**src/rtl/rv_ctrl_pkg.sv**
```systemverilog
// Shared encodings for the multicycle controller: opcodes, FSM states,
// instruction classes and the datapath control bundle.
package rv_ctrl_pkg;

    localparam logic [6:0] OpLoad   = 7'b0000011;
    localparam logic [6:0] OpStore  = 7'b0100011;
    localparam logic [6:0] OpBtype  = 7'b1100011;
    localparam logic [6:0] OpJal    = 7'b1101111;
    localparam logic [6:0] OpJalr   = 7'b1100111;
    localparam logic [6:0] OpRtype  = 7'b0110011;
    localparam logic [6:0] OpItype  = 7'b0010011;
    localparam logic [6:0] OpLui    = 7'b0110111;
    localparam logic [6:0] OpAuipc  = 7'b0010111;

    localparam logic [1:0] AluAdd    = 2'b00;
    localparam logic [1:0] AluBranch = 2'b01;
    localparam logic [1:0] AluRtype  = 2'b10;
    localparam logic [1:0] AluItype  = 2'b11;

    localparam logic [1:0] PcPlus4  = 2'b00;
    localparam logic [1:0] PcImm    = 2'b01;
    localparam logic [1:0] PcRegImm = 2'b10;

    typedef enum logic [2:0] {
        StFetch, StDecode, StExec, StMem, StWb, StTrap
    } state_e;

    typedef enum logic [3:0] {
        ClsNop, ClsRtype, ClsItype, ClsLoad, ClsStore, ClsBtype,
        ClsJal, ClsJalr, ClsLui, ClsAuipc, ClsIllegal
    } op_class_e;

    typedef struct packed {
        logic       alu_src;
        logic [1:0] alu_op;
        logic [1:0] pc_src;
        logic       uncond_jump;
        logic       auipc;
        logic       utype;
    } ctrl_t;

    localparam ctrl_t CtrlDefault = '{
        alu_src: 1'b1, alu_op: AluAdd, pc_src: PcPlus4,
        uncond_jump: 1'b0, auipc: 1'b0, utype: 1'b0
    };

endpackage

```
**src/rtl/multicycle_control_if.sv**
```systemverilog
// Controller <-> datapath/memory signal bundle. The controller uses the master
// modport; the datapath side uses slave.
interface multicycle_control_if;
    logic [6:0] opcode;
    logic       branch_taken;
    logic       imem_ack;
    logic       dmem_ack;
    logic       imem_req;
    logic       dmem_req;
    logic       ir_we;
    logic       pc_we;
    logic       reg_we;
    logic       alu_src;
    logic [1:0] alu_op;
    logic [1:0] pc_src;
    logic       mem_wr;
    logic       mem_to_reg;
    logic       uncond_jump;
    logic       auipc;
    logic       utype;
    logic       retire;
    logic       fault;

    modport master (
        input  opcode, branch_taken, imem_ack, dmem_ack,
        output imem_req, dmem_req, ir_we, pc_we, reg_we, alu_src, alu_op, pc_src,
               mem_wr, mem_to_reg, uncond_jump, auipc, utype, retire, fault
    );

    modport slave (
        output opcode, branch_taken, imem_ack, dmem_ack,
        input  imem_req, dmem_req, ir_we, pc_we, reg_we, alu_src, alu_op, pc_src,
               mem_wr, mem_to_reg, uncond_jump, auipc, utype, retire, fault
    );
endinterface

```
**src/rtl/ctrl_decode.sv**
```systemverilog
// Combinational decode: raw opcode -> instruction class, and latched class ->
// datapath controls held from EXEC through WB.
module ctrl_decode
    import rv_ctrl_pkg::*;
(
    input  logic [6:0] opcode,
    input  op_class_e  cls,
    output op_class_e  dec_cls,
    output ctrl_t      ctrl
);

    always_comb begin
        dec_cls = ClsIllegal;
        case (opcode)
            OpLoad:  dec_cls = ClsLoad;
            OpStore: dec_cls = ClsStore;
            OpBtype: dec_cls = ClsBtype;
            OpJal:   dec_cls = ClsJal;
            OpJalr:  dec_cls = ClsJalr;
            OpRtype: dec_cls = ClsRtype;
            OpItype: dec_cls = ClsItype;
            OpLui:   dec_cls = ClsLui;
            OpAuipc: dec_cls = ClsAuipc;
            default: dec_cls = ClsIllegal;
        endcase
    end

    always_comb begin
        ctrl = CtrlDefault;
        case (cls)
            ClsBtype: begin
                ctrl.alu_src = 1'b0;
                ctrl.alu_op  = AluBranch;
            end
            ClsRtype: begin
                ctrl.alu_src = 1'b0;
                ctrl.alu_op  = AluRtype;
            end
            ClsItype: ctrl.alu_op = AluItype;
            ClsJal: begin
                ctrl.pc_src      = PcImm;
                ctrl.uncond_jump = 1'b1;
            end
            ClsJalr: begin
                ctrl.pc_src      = PcRegImm;
                ctrl.uncond_jump = 1'b1;
            end
            ClsLui:   ctrl.utype = 1'b1;
            ClsAuipc: begin
                ctrl.auipc = 1'b1;
                ctrl.utype = 1'b1;
            end
            default: ;
        endcase
    end

endmodule

```
**src/rtl/multicycle_control.sv**
```systemverilog
// Multicycle RV control FSM (FETCH/DECODE/EXEC/MEM/WB/TRAP) with a shared
// memory-ack wait counter that faults the core on timeout.
module multicycle_control
    import rv_ctrl_pkg::*;
#(
    parameter int unsigned MEM_TIMEOUT  = 15,
    parameter int unsigned ILLEGAL_TRAP = 1
) (
    input logic                 clk,
    input logic                 n_rst,
    multicycle_control_if.master bus
);

    localparam int unsigned      CntW    = $clog2(MEM_TIMEOUT + 1);
    localparam logic [CntW-1:0] CntLast = CntW'(MEM_TIMEOUT - 1);

    state_e          state_q, state_d;
    op_class_e       cls_q, cls_d, dec_cls;
    logic [CntW-1:0] cnt_q, cnt_d;
    ctrl_t           ctrl;

    ctrl_decode u_decode (
        .opcode  (bus.opcode),
        .cls     (cls_q),
        .dec_cls (dec_cls),
        .ctrl    (ctrl)
    );

    always_ff @(posedge clk or negedge n_rst) begin
        if (!n_rst) begin
            state_q <= StFetch;
            cls_q   <= ClsNop;
            cnt_q   <= '0;
        end else begin
            state_q <= state_d;
            cls_q   <= cls_d;
            cnt_q   <= cnt_d;
        end
    end

    always_comb begin
        state_d         = state_q;
        cls_d           = cls_q;
        cnt_d           = cnt_q;
        bus.imem_req    = 1'b0;
        bus.dmem_req    = 1'b0;
        bus.ir_we       = 1'b0;
        bus.pc_we       = 1'b0;
        bus.reg_we      = 1'b0;
        bus.mem_wr      = 1'b0;
        bus.mem_to_reg  = 1'b0;
        bus.retire      = 1'b0;
        bus.alu_src     = CtrlDefault.alu_src;
        bus.alu_op      = CtrlDefault.alu_op;
        bus.pc_src      = CtrlDefault.pc_src;
        bus.uncond_jump = CtrlDefault.uncond_jump;
        bus.auipc       = CtrlDefault.auipc;
        bus.utype       = CtrlDefault.utype;

        if (state_q inside {StExec, StMem, StWb}) begin
            bus.alu_src     = ctrl.alu_src;
            bus.alu_op      = ctrl.alu_op;
            bus.pc_src      = ctrl.pc_src;
            bus.uncond_jump = ctrl.uncond_jump;
            bus.auipc       = ctrl.auipc;
            bus.utype       = ctrl.utype;
        end

        case (state_q)
            StFetch: begin
                // Reset is held in FETCH, so the request must be masked while n_rst is low.
                bus.imem_req = n_rst;
                if (bus.imem_ack) begin
                    bus.ir_we = n_rst;
                    state_d   = StDecode;
                end else if (cnt_q == CntLast) begin
                    state_d = StTrap;
                end else begin
                    cnt_d = cnt_q + CntW'(1);
                end
            end
            StDecode: begin
                cls_d = dec_cls;
                if (dec_cls == ClsIllegal) begin
                    if (ILLEGAL_TRAP != 0) begin
                        state_d = StTrap;
                    end else begin
                        bus.pc_we  = 1'b1;
                        bus.retire = 1'b1;
                        state_d    = StFetch;
                    end
                end else begin
                    state_d = StExec;
                end
            end
            StExec: begin
                case (cls_q)
                    ClsBtype: begin
                        bus.pc_src = bus.branch_taken ? PcImm : PcPlus4;
                        bus.pc_we  = 1'b1;
                        bus.retire = 1'b1;
                        state_d    = StFetch;
                    end
                    ClsJal, ClsJalr: begin
                        bus.reg_we = 1'b1;
                        bus.pc_we  = 1'b1;
                        bus.retire = 1'b1;
                        state_d    = StFetch;
                    end
                    ClsLoad, ClsStore: state_d = StMem;
                    default:           state_d = StWb;
                endcase
            end
            StMem: begin
                bus.dmem_req = 1'b1;
                bus.mem_wr   = (cls_q == ClsStore);
                if (bus.dmem_ack) begin
                    if (cls_q == ClsStore) begin
                        bus.pc_we  = 1'b1;
                        bus.retire = 1'b1;
                        state_d    = StFetch;
                    end else begin
                        state_d = StWb;
                    end
                end else if (cnt_q == CntLast) begin
                    state_d = StTrap;
                end else begin
                    cnt_d = cnt_q + CntW'(1);
                end
            end
            StWb: begin
                bus.reg_we     = 1'b1;
                bus.mem_to_reg = (cls_q == ClsLoad);
                bus.pc_we      = 1'b1;
                bus.pc_src     = PcPlus4;
                bus.retire     = 1'b1;
                state_d        = StFetch;
            end
            StTrap:  ;
            default: state_d = StTrap;
        endcase

        if (state_d != state_q && (state_d == StFetch || state_d == StMem)) begin
            cnt_d = '0;
        end
    end

    assign bus.fault = (state_q == StTrap);

endmodule

```
**src/flat_wrapper.sv**
```systemverilog
// flat-port wrapper written by rule: the top's interface ports become plain ports
module multicycle_control_flat import rv_ctrl_pkg::*;
#(
    parameter int unsigned MEM_TIMEOUT  = 15,
    parameter int unsigned ILLEGAL_TRAP = 1
)
  (clk, n_rst, bus_opcode, bus_branch_taken, bus_imem_ack, bus_dmem_ack, bus_imem_req, bus_dmem_req, bus_ir_we, bus_pc_we, bus_reg_we, bus_alu_src, bus_alu_op, bus_pc_src, bus_mem_wr, bus_mem_to_reg, bus_uncond_jump, bus_auipc, bus_utype, bus_retire, bus_fault);
  multicycle_control_if bus_i ();
  input logic clk;
  input logic n_rst;
  input wire logic [$bits(bus_i.opcode)-1:0] bus_opcode;
  input wire logic [$bits(bus_i.branch_taken)-1:0] bus_branch_taken;
  input wire logic [$bits(bus_i.imem_ack)-1:0] bus_imem_ack;
  input wire logic [$bits(bus_i.dmem_ack)-1:0] bus_dmem_ack;
  output wire logic [$bits(bus_i.imem_req)-1:0] bus_imem_req;
  output wire logic [$bits(bus_i.dmem_req)-1:0] bus_dmem_req;
  output wire logic [$bits(bus_i.ir_we)-1:0] bus_ir_we;
  output wire logic [$bits(bus_i.pc_we)-1:0] bus_pc_we;
  output wire logic [$bits(bus_i.reg_we)-1:0] bus_reg_we;
  output wire logic [$bits(bus_i.alu_src)-1:0] bus_alu_src;
  output wire logic [$bits(bus_i.alu_op)-1:0] bus_alu_op;
  output wire logic [$bits(bus_i.pc_src)-1:0] bus_pc_src;
  output wire logic [$bits(bus_i.mem_wr)-1:0] bus_mem_wr;
  output wire logic [$bits(bus_i.mem_to_reg)-1:0] bus_mem_to_reg;
  output wire logic [$bits(bus_i.uncond_jump)-1:0] bus_uncond_jump;
  output wire logic [$bits(bus_i.auipc)-1:0] bus_auipc;
  output wire logic [$bits(bus_i.utype)-1:0] bus_utype;
  output wire logic [$bits(bus_i.retire)-1:0] bus_retire;
  output wire logic [$bits(bus_i.fault)-1:0] bus_fault;
  assign bus_i.opcode = bus_opcode;
  assign bus_i.branch_taken = bus_branch_taken;
  assign bus_i.imem_ack = bus_imem_ack;
  assign bus_i.dmem_ack = bus_dmem_ack;
  assign bus_imem_req = bus_i.imem_req;
  assign bus_dmem_req = bus_i.dmem_req;
  assign bus_ir_we = bus_i.ir_we;
  assign bus_pc_we = bus_i.pc_we;
  assign bus_reg_we = bus_i.reg_we;
  assign bus_alu_src = bus_i.alu_src;
  assign bus_alu_op = bus_i.alu_op;
  assign bus_pc_src = bus_i.pc_src;
  assign bus_mem_wr = bus_i.mem_wr;
  assign bus_mem_to_reg = bus_i.mem_to_reg;
  assign bus_uncond_jump = bus_i.uncond_jump;
  assign bus_auipc = bus_i.auipc;
  assign bus_utype = bus_i.utype;
  assign bus_retire = bus_i.retire;
  assign bus_fault = bus_i.fault;
  multicycle_control #(.MEM_TIMEOUT(MEM_TIMEOUT), .ILLEGAL_TRAP(ILLEGAL_TRAP)) u_core (.clk(clk), .n_rst(n_rst), .bus(bus_i));
endmodule
```
**config.mk**
```make
export PLATFORM = ihp-sg13g2
export DESIGN_NAME = multicycle_control_flat
export DESIGN_NICKNAME = d
export VERILOG_FILES = /design/src/rtl/rv_ctrl_pkg.sv /design/src/rtl/multicycle_control_if.sv /design/src/rtl/ctrl_decode.sv /design/src/rtl/multicycle_control.sv /design/src/flat_wrapper.sv
export SDC_FILE = /design/constraint.sdc
export NUM_CORES = 1
export LEC_CHECK = 0
export ABC_AREA = 0
export CAP_MARGIN = 10
export CORE_AREA = 25 25 88 91
export DETAILED_ROUTE_END_ITERATION = 8
export DIE_AREA = 0 0 113 116
export DONT_BUFFER_PORTS = 1
export PLACE_DENSITY_LB_ADDON = 0.08
export SLEW_MARGIN = 20
export SYNTH_ARGS = -nofsm -noshare
export SYNTH_HDL_FRONTEND = slang
export SYNTH_HIERARCHICAL = 1
export SYNTH_SLANG_ARGS = --single-unit
```
**constraint.sdc**
```tcl
create_clock -name clk -period 1.14 [get_ports clk]
set_input_delay 0.057 -clock clk [delete_from_list [all_inputs] [get_ports clk]]
set_output_delay 0.057 -clock clk [all_outputs]
set_load 0.005 [all_outputs]
```
==> summary.md, run 1 <==
| Metric | Value |
|---|---|
| WP depth | `7` |
| Mapped Cells | `approximately 150` |
| Failing checks | `negative setup slack` |
| Peak Freq | `0.8395 GHz` |
| Number of global-route vias before repair | `1067` |
| Worst path cell trace | `nand2b_2, o21ai_1, a22oi_1, and2_2, buf_8, a21o_1, a22oi_1` |
| Crit path max fanout | `4` |
| FF-to-FF path depth | `7` |
| Gr ovfl total | `0` |
| Max-fanout violation count | `0` |
| CP Capture Type | `register` |
| Area of the die | `approximately 0.013 sq mm` |
| Most common cell in the netlist | `nand2_1` |
| Post-Syn Nets | `165` |
| Residual DRC | `0` |
| First-pass GRT wire length | `between 6 and 7 mm` |
| Vias per std cell | `approximately 6` |
| Leak | `0.1155 uW` |
| Commonest cells in the netlist | `17 x nand2_1, 15 x and2_1, 12 x inv_1` |
| Hold Path Depth | `3` |
| Arr. time, crit path | `1.23 ns` |
| HP Class | `in2reg` |
| Clock Skew | `0.01184 ns` |
| Slew at the pin closest to its max-slew limit | `0.2316 ns` |
| Initial core utilization | `48.24%` |
| Initial drt markers | `between 70 and 80` |
| Worst vdd ir | `4254 uV` |
| Clock sink total | `11` |
| Sum Neg Setup Slack | `-0.2896 ns` |
| Pins Over Slew Limit | `0` |
| Register clock-pin slew on the reported worst setup and hold paths | `around 0.080 ns` |
| Post-synth top area cell | `dfrbpq_1` |
| Max cap viols | `0` |
| Cts bufs inserted | `3` |
| IO Port Bufs | `0` |
| Period Utilization, post-route | `104.5%` |
| Top_reg_cell synth | `dfrbpq_1` |
| Boundary pin count | `29` |
| Tap cells | `0` |
| Register area share after synthesis | `27.86%` |
| Slew margin rel. | `90.76%` |
| Cell Pwr Density | `379.6 mW/mm^2` |
| 1st-pass router iterations | `4` |
| RSZ-0062 raised after global routing | `yes` |
| Critical path class | `reg2reg` |
| Nets | `around 200` |
| Dpl cells | `approximately 170` |
| CTS Buffer Depth | `2` |
| Status | `finished, violations left` |
| Setup ws final | `-0.05119 ns` |
| Post-synth top area share | `27.86%` |
| H-Tree Depth | `1` |
| Top delay family on crit path | `compound AO/OA/AOI/OAI gates` |
| Synth Cell Area | `0.001934 sq mm` |
| CP required | `1.18 ns` |
| Num rows | `17` |
| Ant. Diodes | `0` |
| DRT Wirelength | `4.429 mm` |
| Area Growth Syn to Fin | `19.61%` |
| WL/cell | `roughly 23 um` |
| Synth Warn # | `5` |
| Syn Area/Cell | `12.64 sq um` |
| Final hold slack | `0.1467 ns` |
| Min Tclk post-route | `1.191 ns` |
| Area contributors post-synth | `dfrbpq_1 28%, and2_1 7.0%, nand2_1 6.4%` |
| GP Congestion | `0.4676` |
| Placement Setup Slack | `0.0007140 ns` |
| Share of layout cells above drive strength 1 | `about a fifth` |
| Vias | `1159` |
| Total GRT Usage | `4.571%` |
| Final setup vio count | `6` |
| CTS tree | `done` |
| Library cells used by synthesis | `33` |
| Worst Path Buf+Inv | `1` |
| Most Frequent Cell on Critical Path | `a22oi_1` |
| Startpoint Class | `register` |
| Max incr delay on CP | `0.21 ns` |
| Synth Register Bits | `11` |
| Core area | `around 0.004 sq mm` |
| Die Y | `116 um` |
| Clock Latency Late Sink | `0.17 ns` |
| Largest net degree at the start of global routing | `12` |
| Post-DP HPWL | `3.479 mm` |
| DRT antenna net count | `0` |
| Antenna violations before repair | `0` |
| Chip Width | `113 um` |
| Clock root cell | `buf_2` |
| Final Hold Viols | `0` |
| Finished Layout Cells | `189` |
| CP max stage cell | `dfrbpq_2` |
worst reg2reg max path: cells and delay by family (launching register included):
| kind | cells | stage delay, ns |
|---|---|---|
| AOI/OAI and AO/OA | 4 | 0.52 |
| and+or+nand+nor | 2 | 0.25 |
| DFF | 1 | 0.21 |
| buffers and inverters | 1 | 0.08 |
report_power, final:
part	switching [uW]	internal [uW]
sequential	28.5	539
combinational	87.5	81.8
clock	86.3	55.4
timing repair:
action | CTS | global route
setup buffers | 5 | 7
gates resized for setup | 12 | 18
endpoints found under the setup margin | 9 | 15
hold endpoints to repair | 11 | 0
hold buffers | 1 | 0
pin swaps | 3 | 8
state kept, by name, summed over array words and instances, names as in the netlist:
register,cells
u_core/cls_q,4
u_core/cnt_q,4
u_core/state_q,3
final timing paths:
| check | from | end | slack [ns] |
|---|---|---|---|
| worst max-delay path | u_core/state_q[2] | u_core/cnt_q[2] | -0.05 |
| worst min-delay path | bus_opcode[6] | u_core/cls_q[3] | 0.15 |
| worst max register to register | u_core/state_q[2] | u_core/cnt_q[2] | -0.05 |
| worst min register to register | u_core/cnt_q[2] | u_core/cnt_q[2] | 0.32 |
| max in group asynchronous | n_rst | u_core/cnt_q[3] | 0.39 |
| min in group asynchronous | n_rst | u_core/state_q[1] | 0.45 |
cells by family (layout without fill, tap and decap cells):
logic type / after synthesis / count (layout) / synth area share, %
AOI/OAI and AO/OA: 27 / 27 / 14.25
xor gates and xnor gates: 1 / 1 / 0.7505
and+or+nand+nor: 94 / 94 / 46.16
muxes: 3 / 3 / 2.814
DFF: 11 / 11 / 27.86
buffers and inverters: 17 / 53 / 8.162
routing by layer:
layer	GRT usage, %	wire length [um]	vias to the layer above
Metal5	0	0	-
Metal4	0	161	0
Metal3	6.467	1676	41
Metal2	12.41	2591	516
Metal1	-	-	602
cells in the final DEF, fill, tap and decap left out, types with 7 or more instances in the layout:
master,count
nand2b_1,11
buf_2,10
nor2_1,7
dfrbpq_2,7
nor3_1,9
and2_1,15
o21ai_1,11
nand2_1,17
buf_1,23
inv_1,13
stage by stage:
stage / instance area (sq um) / power [uW] / utilization (%)
2_1_floorplan: 1934 / 676.2 / -
3_3_place_gp: 2010 / 709.8 / 50.14
5_1_grt: 2313 / 920.5 / 57.69
4_1_cts: 2143 / 863.3 / 53.44
3_5_place_dp: 2010 / 715.8 / 50.14
6_report: 2313 / 878.2 / 57.69
final cells by class:
| class | count | area [sq um] |
|---|---|---|
| inverters | 13 | 72.58 |
| multi-input cells | 125 | 1292 |
| clock inverters | 1 | 5.443 |
| clock buffers | 3 | 27.22 |
| flip-flops and latches | 11 | 551.6 |
| fillers | 241 | 1696 |
| repair buffers | 36 | 364.7 |
Power figures use the tool's default switching activity.
==> run 2: changes to the inputs <==
--- a/config.mk
+++ b/config.mk
@@ -12,6 +12,7 @@
 export DIE_AREA = 0 0 113 116
 export DONT_BUFFER_PORTS = 1
 export PLACE_DENSITY_LB_ADDON = 0.08
+export SETUP_SLACK_MARGIN = 0.15
 export SLEW_MARGIN = 20
 export SYNTH_ARGS = -nofsm -noshare
 export SYNTH_HDL_FRONTEND = slang
==> run 2 against run 1 <==
The flow still finishes with violations (negative setup slack). Hold slack got worse by 0.015 ns. Setup slack improved by 0.0031 ns. Routed wire length rose by 8.1%. Clock skew fell by 0.012 ns. Clock-buffer cell count did not move. Cell count rose by 1.6%.
==> summary.md, run 2 (same netlist as run 1, synthesis figures left out) <==
| Metric | Value |
|---|---|
| Status | `finished, violations left (unchanged)` |
| Failing checks | `negative setup slack (unchanged)` |
| Leak | `0.1146 uW (was 0.1155 uW)` |
| Cts bufs inserted | `3 (unchanged)` |
| Setup ws final | `-0.04808 ns (was -0.05119 ns)` |
| DRT antenna net count | `0 (unchanged)` |
| Routed wl Metal3 | `1.875 mm (was 1.676 mm)` |
| Final setup vio count | `5 (was 6)` |
| Period Utilization, post-route | `104.2% (was 104.5%)` |
| Total GRT Usage | `4.830% (was 4.571%)` |
| IO Port Bufs | `0 (unchanged)` |
| Most common cell after layout, fill and taps aside | `buf_1 (unchanged)` |
| Max cap viols | `0 (unchanged)` |
| Placement Setup Slack | `0.01497 ns (was 0.0007140 ns)` |
| Vias | `1176 (was 1159)` |
| Nets | `205 (was 202)` |
| Slew at the pin closest to its max-slew limit | `0.2265 ns (was 0.2316 ns)` |
| Top Registers | `u_core/cls_q (4), u_core/cnt_q (4), u_core/state_q (3) (unchanged)` |
| Clock root cell | `buf_2 (unchanged)` |
| Clock Skew | `0.0002876 ns (was 0.01184 ns)` |
| Hold path startpoint | `bus_opcode[4] (was bus_opcode[6])` |
| Area Growth Syn to Fin | `23.55% (was 19.61%)` |
| Top delay family on crit path | `simple AND/OR/NAND/NOR gates (was compound AO/OA/AOI/OAI gates)` |
| Max incr delay on CP | `0.21 ns (about the same)` |
| Slew margin rel. | `90.97% (was 90.76%)` |
| Register clock-pin slew on the reported worst setup and hold paths | `0.07 ns (was 0.08 ns)` |
| Core area | `0.004010 sq mm (unchanged)` |
| Dpl cells | `172 (was 171)` |
| Clock Latency Late Sink | `0.17 ns (about the same)` |
| Area of the die | `0.01311 sq mm (unchanged)` |
| DRT Wirelength | `4.788 mm (was 4.429 mm)` |
| Startpoint Class | `register (unchanged)` |
| Worst path cell trace | `or4_1, o21ai_1, buf_1, nor2b_2, nor2_1, and3_2, buf_8 (was nand2b_2, o21ai_1, a22oi_1, and2_2, buf_8, a21o_1, a22oi_1)` |
| Clock sink total | `11 (unchanged)` |
| Post-DP HPWL | `3.478 mm (was 3.479 mm)` |
| Initial core utilization | `48.24% (unchanged)` |
| CP Capture Type | `output port (was register)` |
| Die Y | `116 um (unchanged)` |
| First-pass GRT wire length | `7.164 mm (was 6.811 mm)` |
| Residual DRC | `0 (unchanged)` |
| Reg2reg setup slack | `-0.02 ns (was -0.05 ns)` |
| Max-fanout violation count | `0 (unchanged)` |
| Antenna violations before repair | `0 (unchanged)` |
| Number of global-route vias before repair | `1157 (was 1067)` |
| Largest net degree at the start of global routing | `12 (unchanged)` |
| Metal2 WL | `2.764 mm (was 2.591 mm)` |
| Vias per std cell | `6.125 (was 6.132)` |
| Pins Over Slew Limit | `0 (unchanged)` |
| Gr ovfl total | `0 (unchanged)` |
| Crit path max fanout | `4 (unchanged)` |
| CP max stage cell | `dfrbpq_2 (unchanged)` |
| Hold Path Depth | `3 (unchanged)` |
| Cell Pwr Density | `382.2 mW/mm^2 (was 379.6 mW/mm^2)` |
| Boundary pin count | `29 (unchanged)` |
| WL/cell | `24.94 um (was 23.43 um)` |
| CP required | `1.08 ns (was 1.18 ns)` |
| Reg2reg end | `u_core/cnt_q[3] (was u_core/cnt_q[2])` |
| Worst r2r src | `u_core/state_q[0] (was u_core/state_q[2])` |
| Peak Freq | `0.8417 GHz (was 0.8395 GHz)` |
| Critical path class | `reg2out (was reg2reg)` |
| H-Tree Depth | `1 (unchanged)` |
| Tap cells | `0 (unchanged)` |
| FF-to-FF path depth | `8 (was 7)` |
| GP Congestion | `0.4936 (was 0.4676)` |
| RSZ-0062 raised after global routing | `yes (unchanged)` |
| WL Metal4 | `149 um (was 161 um)` |
| Chip Width | `113 um (unchanged)` |
| Share of layout cells above drive strength 1 | `28.13% (was 21.16%)` |
| Worst Path Buf+Inv | `2 (was 1)` |
| Hold EP | `u_core/cls_q[1] (was u_core/cls_q[3])` |
| 1st-pass router iterations | `4 (unchanged)` |
| CTS Buffer Depth | `2 (unchanged)` |
| HP Class | `in2reg (unchanged)` |
| Ant. Diodes | `0 (unchanged)` |
| Finished Layout Cells | `192 (was 189)` |
| Min Tclk post-route | `1.188 ns (was 1.191 ns)` |
| Worst vdd ir | `5881 uV (was 4254 uV)` |
| Arr. time, crit path | `1.13 ns (was 1.23 ns)` |
| Initial drt markers | `54 (was 73)` |
| Commonest non-fill, non-tap cells in the layout | `22 x buf_1, 17 x nand2_1, 14 x and2_1 (was 23 x buf_1, 17 x nand2_1, 15 x and2_1)` |
| Final Hold Viols | `0 (unchanged)` |
| Num rows | `17 (unchanged)` |
| CTS tree | `done (unchanged)` |
## run 2: what timing repair did
item,4_1_cts,5_1_grt
hold buffers,1,0
pin swaps,6,16
hold endpoints to repair,11,0
setup buffers,5,9
gates resized for setup,14,28
endpoints found under the setup margin,24,24
## run 2: worst max-delay path by stage
| stage | start | end | slack (ns) | cells past startpoint |
|---|---|---|---|---|
| 2_1_floorplan | u_core/state_q[2] | u_core/cnt_q[3] | 0.02 | 7 |
| 3_3_place_gp | u_core/state_q[1] | u_core/cnt_q[0] | 0.03 | 6 |
| 3_5_place_dp | bus_opcode[4] | u_core/cnt_q[3] | 0.01 | 8 |
| 4_1_cts | u_core/state_q[0] | bus_retire | -0.02 | 7 |
| 5_1_grt | u_core/state_q[1] | bus_utype | -0.11 | 7 |
| 6_report | u_core/state_q[0] | bus_retire | -0.05 | 7 |
## run 2: where the power goes
group	total, uW	switching, uW	internal (uW)
clock network	146	90.6	55.5
logic	204	98.1	106
registers	563	25.1	538
total	913	214	699
## run 2: metrics by stage
step / utilization, % / setup TNS, ns / instance area (sq um) / hold WS (ns) / total power, uW
after CTS: 54.07 / -0.03911 / 2168 / 0.1306 / 869.0
after global routing: 59.59 / -1.056 / 2390 / 0.1571 / 956.5
after floorplan: - / 0 / 1936 / 0.1540 / 676.6
final: 59.59 / -0.1409 / 2390 / 0.1316 / 913.3
after global placement: 50.45 / 0 / 2023 / 0.1660 / 712.5
after detailed placement: 50.45 / 0 / 2023 / 0.1633 / 718.0
## run 2: area by class of cell
| class | count | area [sq um] |
|---|---|---|
| clock inverter | 1 | 5.443 |
| clock buffer | 3 | 27.22 |
| multi-input combinational | 125 | 1325 |
| inverter | 13 | 90.72 |
| fill | 225 | 1620 |
| sequential | 11 | 551.6 |
| timing repair buffer | 39 | 390.1 |
## run 2: worst reg2reg max path, delay by kind of cell (launching register included)
kind            cells  stage delay [ns]
flops               1             0.21
compound gates      1             0.08
buf+inv             2             0.20
simple gates        5             0.55
## run 2: routing by layer
layer	vias up	track usage, %	share of wire, %
Metal3	30	7.279	39
Metal4	0	0.4219	3.1
Metal1	607	-	-
Metal2	539	12.13	58
Metal5	-	0	0
==> run 3: changes to the inputs <==
--- a/config.mk
+++ b/config.mk
@@ -11,6 +11,7 @@
 export DETAILED_ROUTE_END_ITERATION = 8
 export DIE_AREA = 0 0 113 116
 export DONT_BUFFER_PORTS = 1
+export MAX_ROUTING_LAYER = Metal4
 export PLACE_DENSITY_LB_ADDON = 0.08
 export SETUP_SLACK_MARGIN = 0.15
 export SLEW_MARGIN = 20
==> run 3 against run 2 <==
Setup slack worse by 0.00071 ns. Final area unchanged. Non-clock buffer count is the same. Via count up 1.5%. Routed wire length hardly changed. Sequential share of layout area unchanged. Fmax is essentially flat. The run still ends with negative setup slack unresolved. Sequential cell count did not move. Clock power is essentially flat. Cell count unchanged. Core utilization stayed put. First-iteration DRC count rose by 24%.
==> summary.md, run 3 (same netlist as run 1, synthesis figures left out) <==
| Metric | Value |
|---|---|
| Worst path cell trace | `or4_1, o21ai_1, buf_1, nor2b_2, nor2_1, and3_2, buf_8 (unchanged)` |
| Initial core utilization | `48.24% (unchanged)` |
| Pins Over Slew Limit | `0 (unchanged)` |
| Hold Path Depth | `3 (unchanged)` |
| Die Y | `116 um (unchanged)` |
| HP Class | `in2reg (unchanged)` |
| Commonest non-fill, non-tap cells in the layout | `22 x buf_1, 17 x nand2_1, 14 x and2_1 (unchanged)` |
| Reg2reg end | `u_core/cnt_q[3] (unchanged)` |
| Max incr delay on CP | `0.21 ns (about the same)` |
| Startpoint Class | `register (unchanged)` |
| Global routing's busiest layer | `Metal2 (unchanged)` |
| Hold EP | `u_core/cls_q[1] (unchanged)` |
| Min Tclk post-route | `1.189 ns (was 1.188 ns)` |
| Total GRT Usage | `6.663% (was 4.830%)` |
| Gr ovfl total | `0 (unchanged)` |
| Sw frac | `23.50% (was 23.40%)` |
| Sum Neg Setup Slack | `-0.1518 ns (was -0.1409 ns)` |
| Power Internal | `699.4 uW (about the same)` |
| Core area | `0.004010 sq mm (unchanged)` |
| Vias per std cell | `6.219 (was 6.125)` |
| GP Congestion | `0.6085 (was 0.4936)` |
| Boundary pin count | `29 (unchanged)` |
| DRT Wirelength | `4.787 mm (was 4.788 mm)` |
| Most common cell after layout, fill and taps aside | `buf_1 (unchanged)` |
| Final design area excluding fillers | `0.002390 sq mm (unchanged)` |
| Setup ws final | `-0.04879 ns (was -0.04808 ns)` |
| Chip Width | `113 um (unchanged)` |
| RSZ-0062 raised after global routing | `yes (unchanged)` |
| Crit path max fanout | `4 (unchanged)` |
| Arr. time, crit path | `1.13 ns (about the same)` |
| Placement Cell Area | `0.002023 sq mm (unchanged)` |
| FILL cells | `225 (unchanged)` |
| Sequential share of power | `61.6% (was 61.7%)` |
| H-Tree Depth | `1 (unchanged)` |
| Post-DP HPWL | `3.478 mm (unchanged)` |
| Top Registers | `u_core/cls_q (4), u_core/cnt_q (4), u_core/state_q (3) (unchanged)` |
| Number of global-route vias before repair | `1159 (was 1157)` |
| Slew margin rel. | `90.92% (was 90.97%)` |
| Psw | `214.9 uW (was 213.7 uW)` |
| Clock Latency Late Sink | `0.17 ns (about the same)` |
| Area of the die | `0.01311 sq mm (unchanged)` |
| Nets | `205 (unchanged)` |
| Metal3 Use GR | `7.195% (was 7.279%)` |
| First-pass GRT wire length | `7.171 mm (was 7.164 mm)` |
| Slew at the pin closest to its max-slew limit | `0.2276 ns (was 0.2265 ns)` |
| Comb pwr share | `22.3% (about the same)` |
| Largest net degree at the start of global routing | `12 (unchanged)` |
| Clock sink total | `11 (unchanged)` |
| Clock Power Share | `16.0% (about the same)` |
| Grt Metal4 use | `0% (was 0.4219%)` |
| Peak Freq | `0.8412 GHz (was 0.8417 GHz)` |
| Metal2 Use GR | `12.66% (was 12.13%)` |
| Critical path class | `reg2out (unchanged)` |
| Final setup vio count | `6 (was 5)` |
| 1st-pass router iterations | `4 (unchanged)` |
| Worst vdd ir | `5893 uV (was 5881 uV)` |
| Leak | `0.1146 uW (unchanged)` |
| Status | `finished, violations left (unchanged)` |
| DRT antenna net count | `0 (unchanged)` |
| Hold path startpoint | `bus_opcode[4] (unchanged)` |
| Vias | `1194 (was 1176)` |
| Clock root cell | `buf_2 (unchanged)` |
| Register clock-pin slew on the reported worst setup and hold paths | `0.07 ns (about the same)` |
| Area Growth Syn to Fin | `23.55% (unchanged)` |
| CTS Buffer Depth | `2 (unchanged)` |
| Tap cells | `0 (unchanged)` |
| Cell Pwr Density | `382.7 mW/mm^2 (was 382.2 mW/mm^2)` |
| Num rows | `17 (unchanged)` |
| Max cap viols | `0 (unchanged)` |
| Ant. Diodes | `0 (unchanged)` |
| Final Hold Viols | `0 (unchanged)` |
| Residual DRC | `0 (unchanged)` |
| Antenna violations before repair | `0 (unchanged)` |
| IO Port Bufs | `0 (unchanged)` |
| Max-fanout violation count | `0 (unchanged)` |
| Reg2reg setup slack | `-0.02 ns (about the same)` |
| CP Capture Type | `output port (unchanged)` |
| CTS tree | `done (unchanged)` |
| Initial drt markers | `67 (was 54)` |
| Worst r2r src | `u_core/state_q[0] (unchanged)` |
| Period Utilization, post-route | `104.3% (was 104.2%)` |
| WL/cell | `24.93 um (was 24.94 um)` |
| FF-to-FF path depth | `8 (unchanged)` |
| Failing checks | `negative setup slack (unchanged)` |
| Clock Skew | `0.001253 ns (was 0.0002876 ns)` |
| Share of layout cells above drive strength 1 | `28.13% (unchanged)` |
| CP required | `1.08 ns (about the same)` |
| CP max stage cell | `dfrbpq_2 (unchanged)` |
| Cts bufs inserted | `3 (unchanged)` |
==> run 3: worst max-delay path: cells and delay by family (launching register included) <==
| kind | cells | cell delay (ns) |
|---|---|---|
| AO/OA/AOI/OAI | 1 | 0.07 |
| buffers and inverters | 2 | 0.20 |
| flip-flops | 1 | 0.21 |
| AND/OR/NAND/NOR | 4 | 0.48 |
==> run 3: worst max path at each step <==
stage,to,slack (ns),cells past startpoint,start
final,bus_retire,-0.05,7,u_core/state_q[0]
after global routing,bus_utype,-0.11,7,u_core/state_q[1]
after CTS,bus_retire,-0.02,7,u_core/state_q[0]
after detailed placement,u_core/cnt_q[3],0.01,8,bus_opcode[4]
after global placement,u_core/cnt_q[0],0.03,6,u_core/state_q[1]
after floorplan,u_core/cnt_q[3],0.02,7,u_core/state_q[2]
==> run 3: area by class of cell <==
cell class              count  area, sq um  share of cell area (%)
multi-input cells         125         1325                   55.43
flip-flops and latches     11        551.6                   23.08
clock buffers               3        27.22                   1.139
inverters                  13        90.72                   3.797
clock inverters             1        5.443                  0.2278
repair buffers             39        390.1                   16.33
==> run 3: through the flow <==
stage               hold slack (ns)  total power (uW)  cells  worst slack [ns]  utilization, %
floorplan                    0.1540             676.6    153           0.01694               -
global placement             0.1660             712.5    172           0.02954           50.45
detailed placement           0.1633             718.0    172           0.01497           50.45
CTS                          0.1306             869.0    182          -0.01956           54.07
global route                 0.1563             956.5    192           -0.1080           59.59
finish                       0.1316             914.4    192          -0.04879           59.59
==> run 3: layer usage <==
metal | share of wire, % | wire (um)
Metal2 | 57 | 2706
Metal3 | 40 | 1900
Metal4 | 3.8 | 181
Metal5 | 0 | 0
==> run 3: what timing repair did <==
| action | CTS | global route |
|---|---|---|
| gates cloned | 0 | 0 |
| setup buffers | 5 | 9 |
| hold endpoints to repair | 11 | 0 |
| endpoints found under the setup margin | 24 | 24 |
| pin swaps | 6 | 16 |
| gates resized for setup | 14 | 28 |
| hold buffers | 1 | 0 |
==> run 3: power groups by stage <==
stage,logic (uW),registers (uW),clock network [uW]
CTS,161,561,147
global placement,146,566,0
detailed placement,151,567,0
floorplan,106,571,0
finish,204,564,147
global route,227,566,163
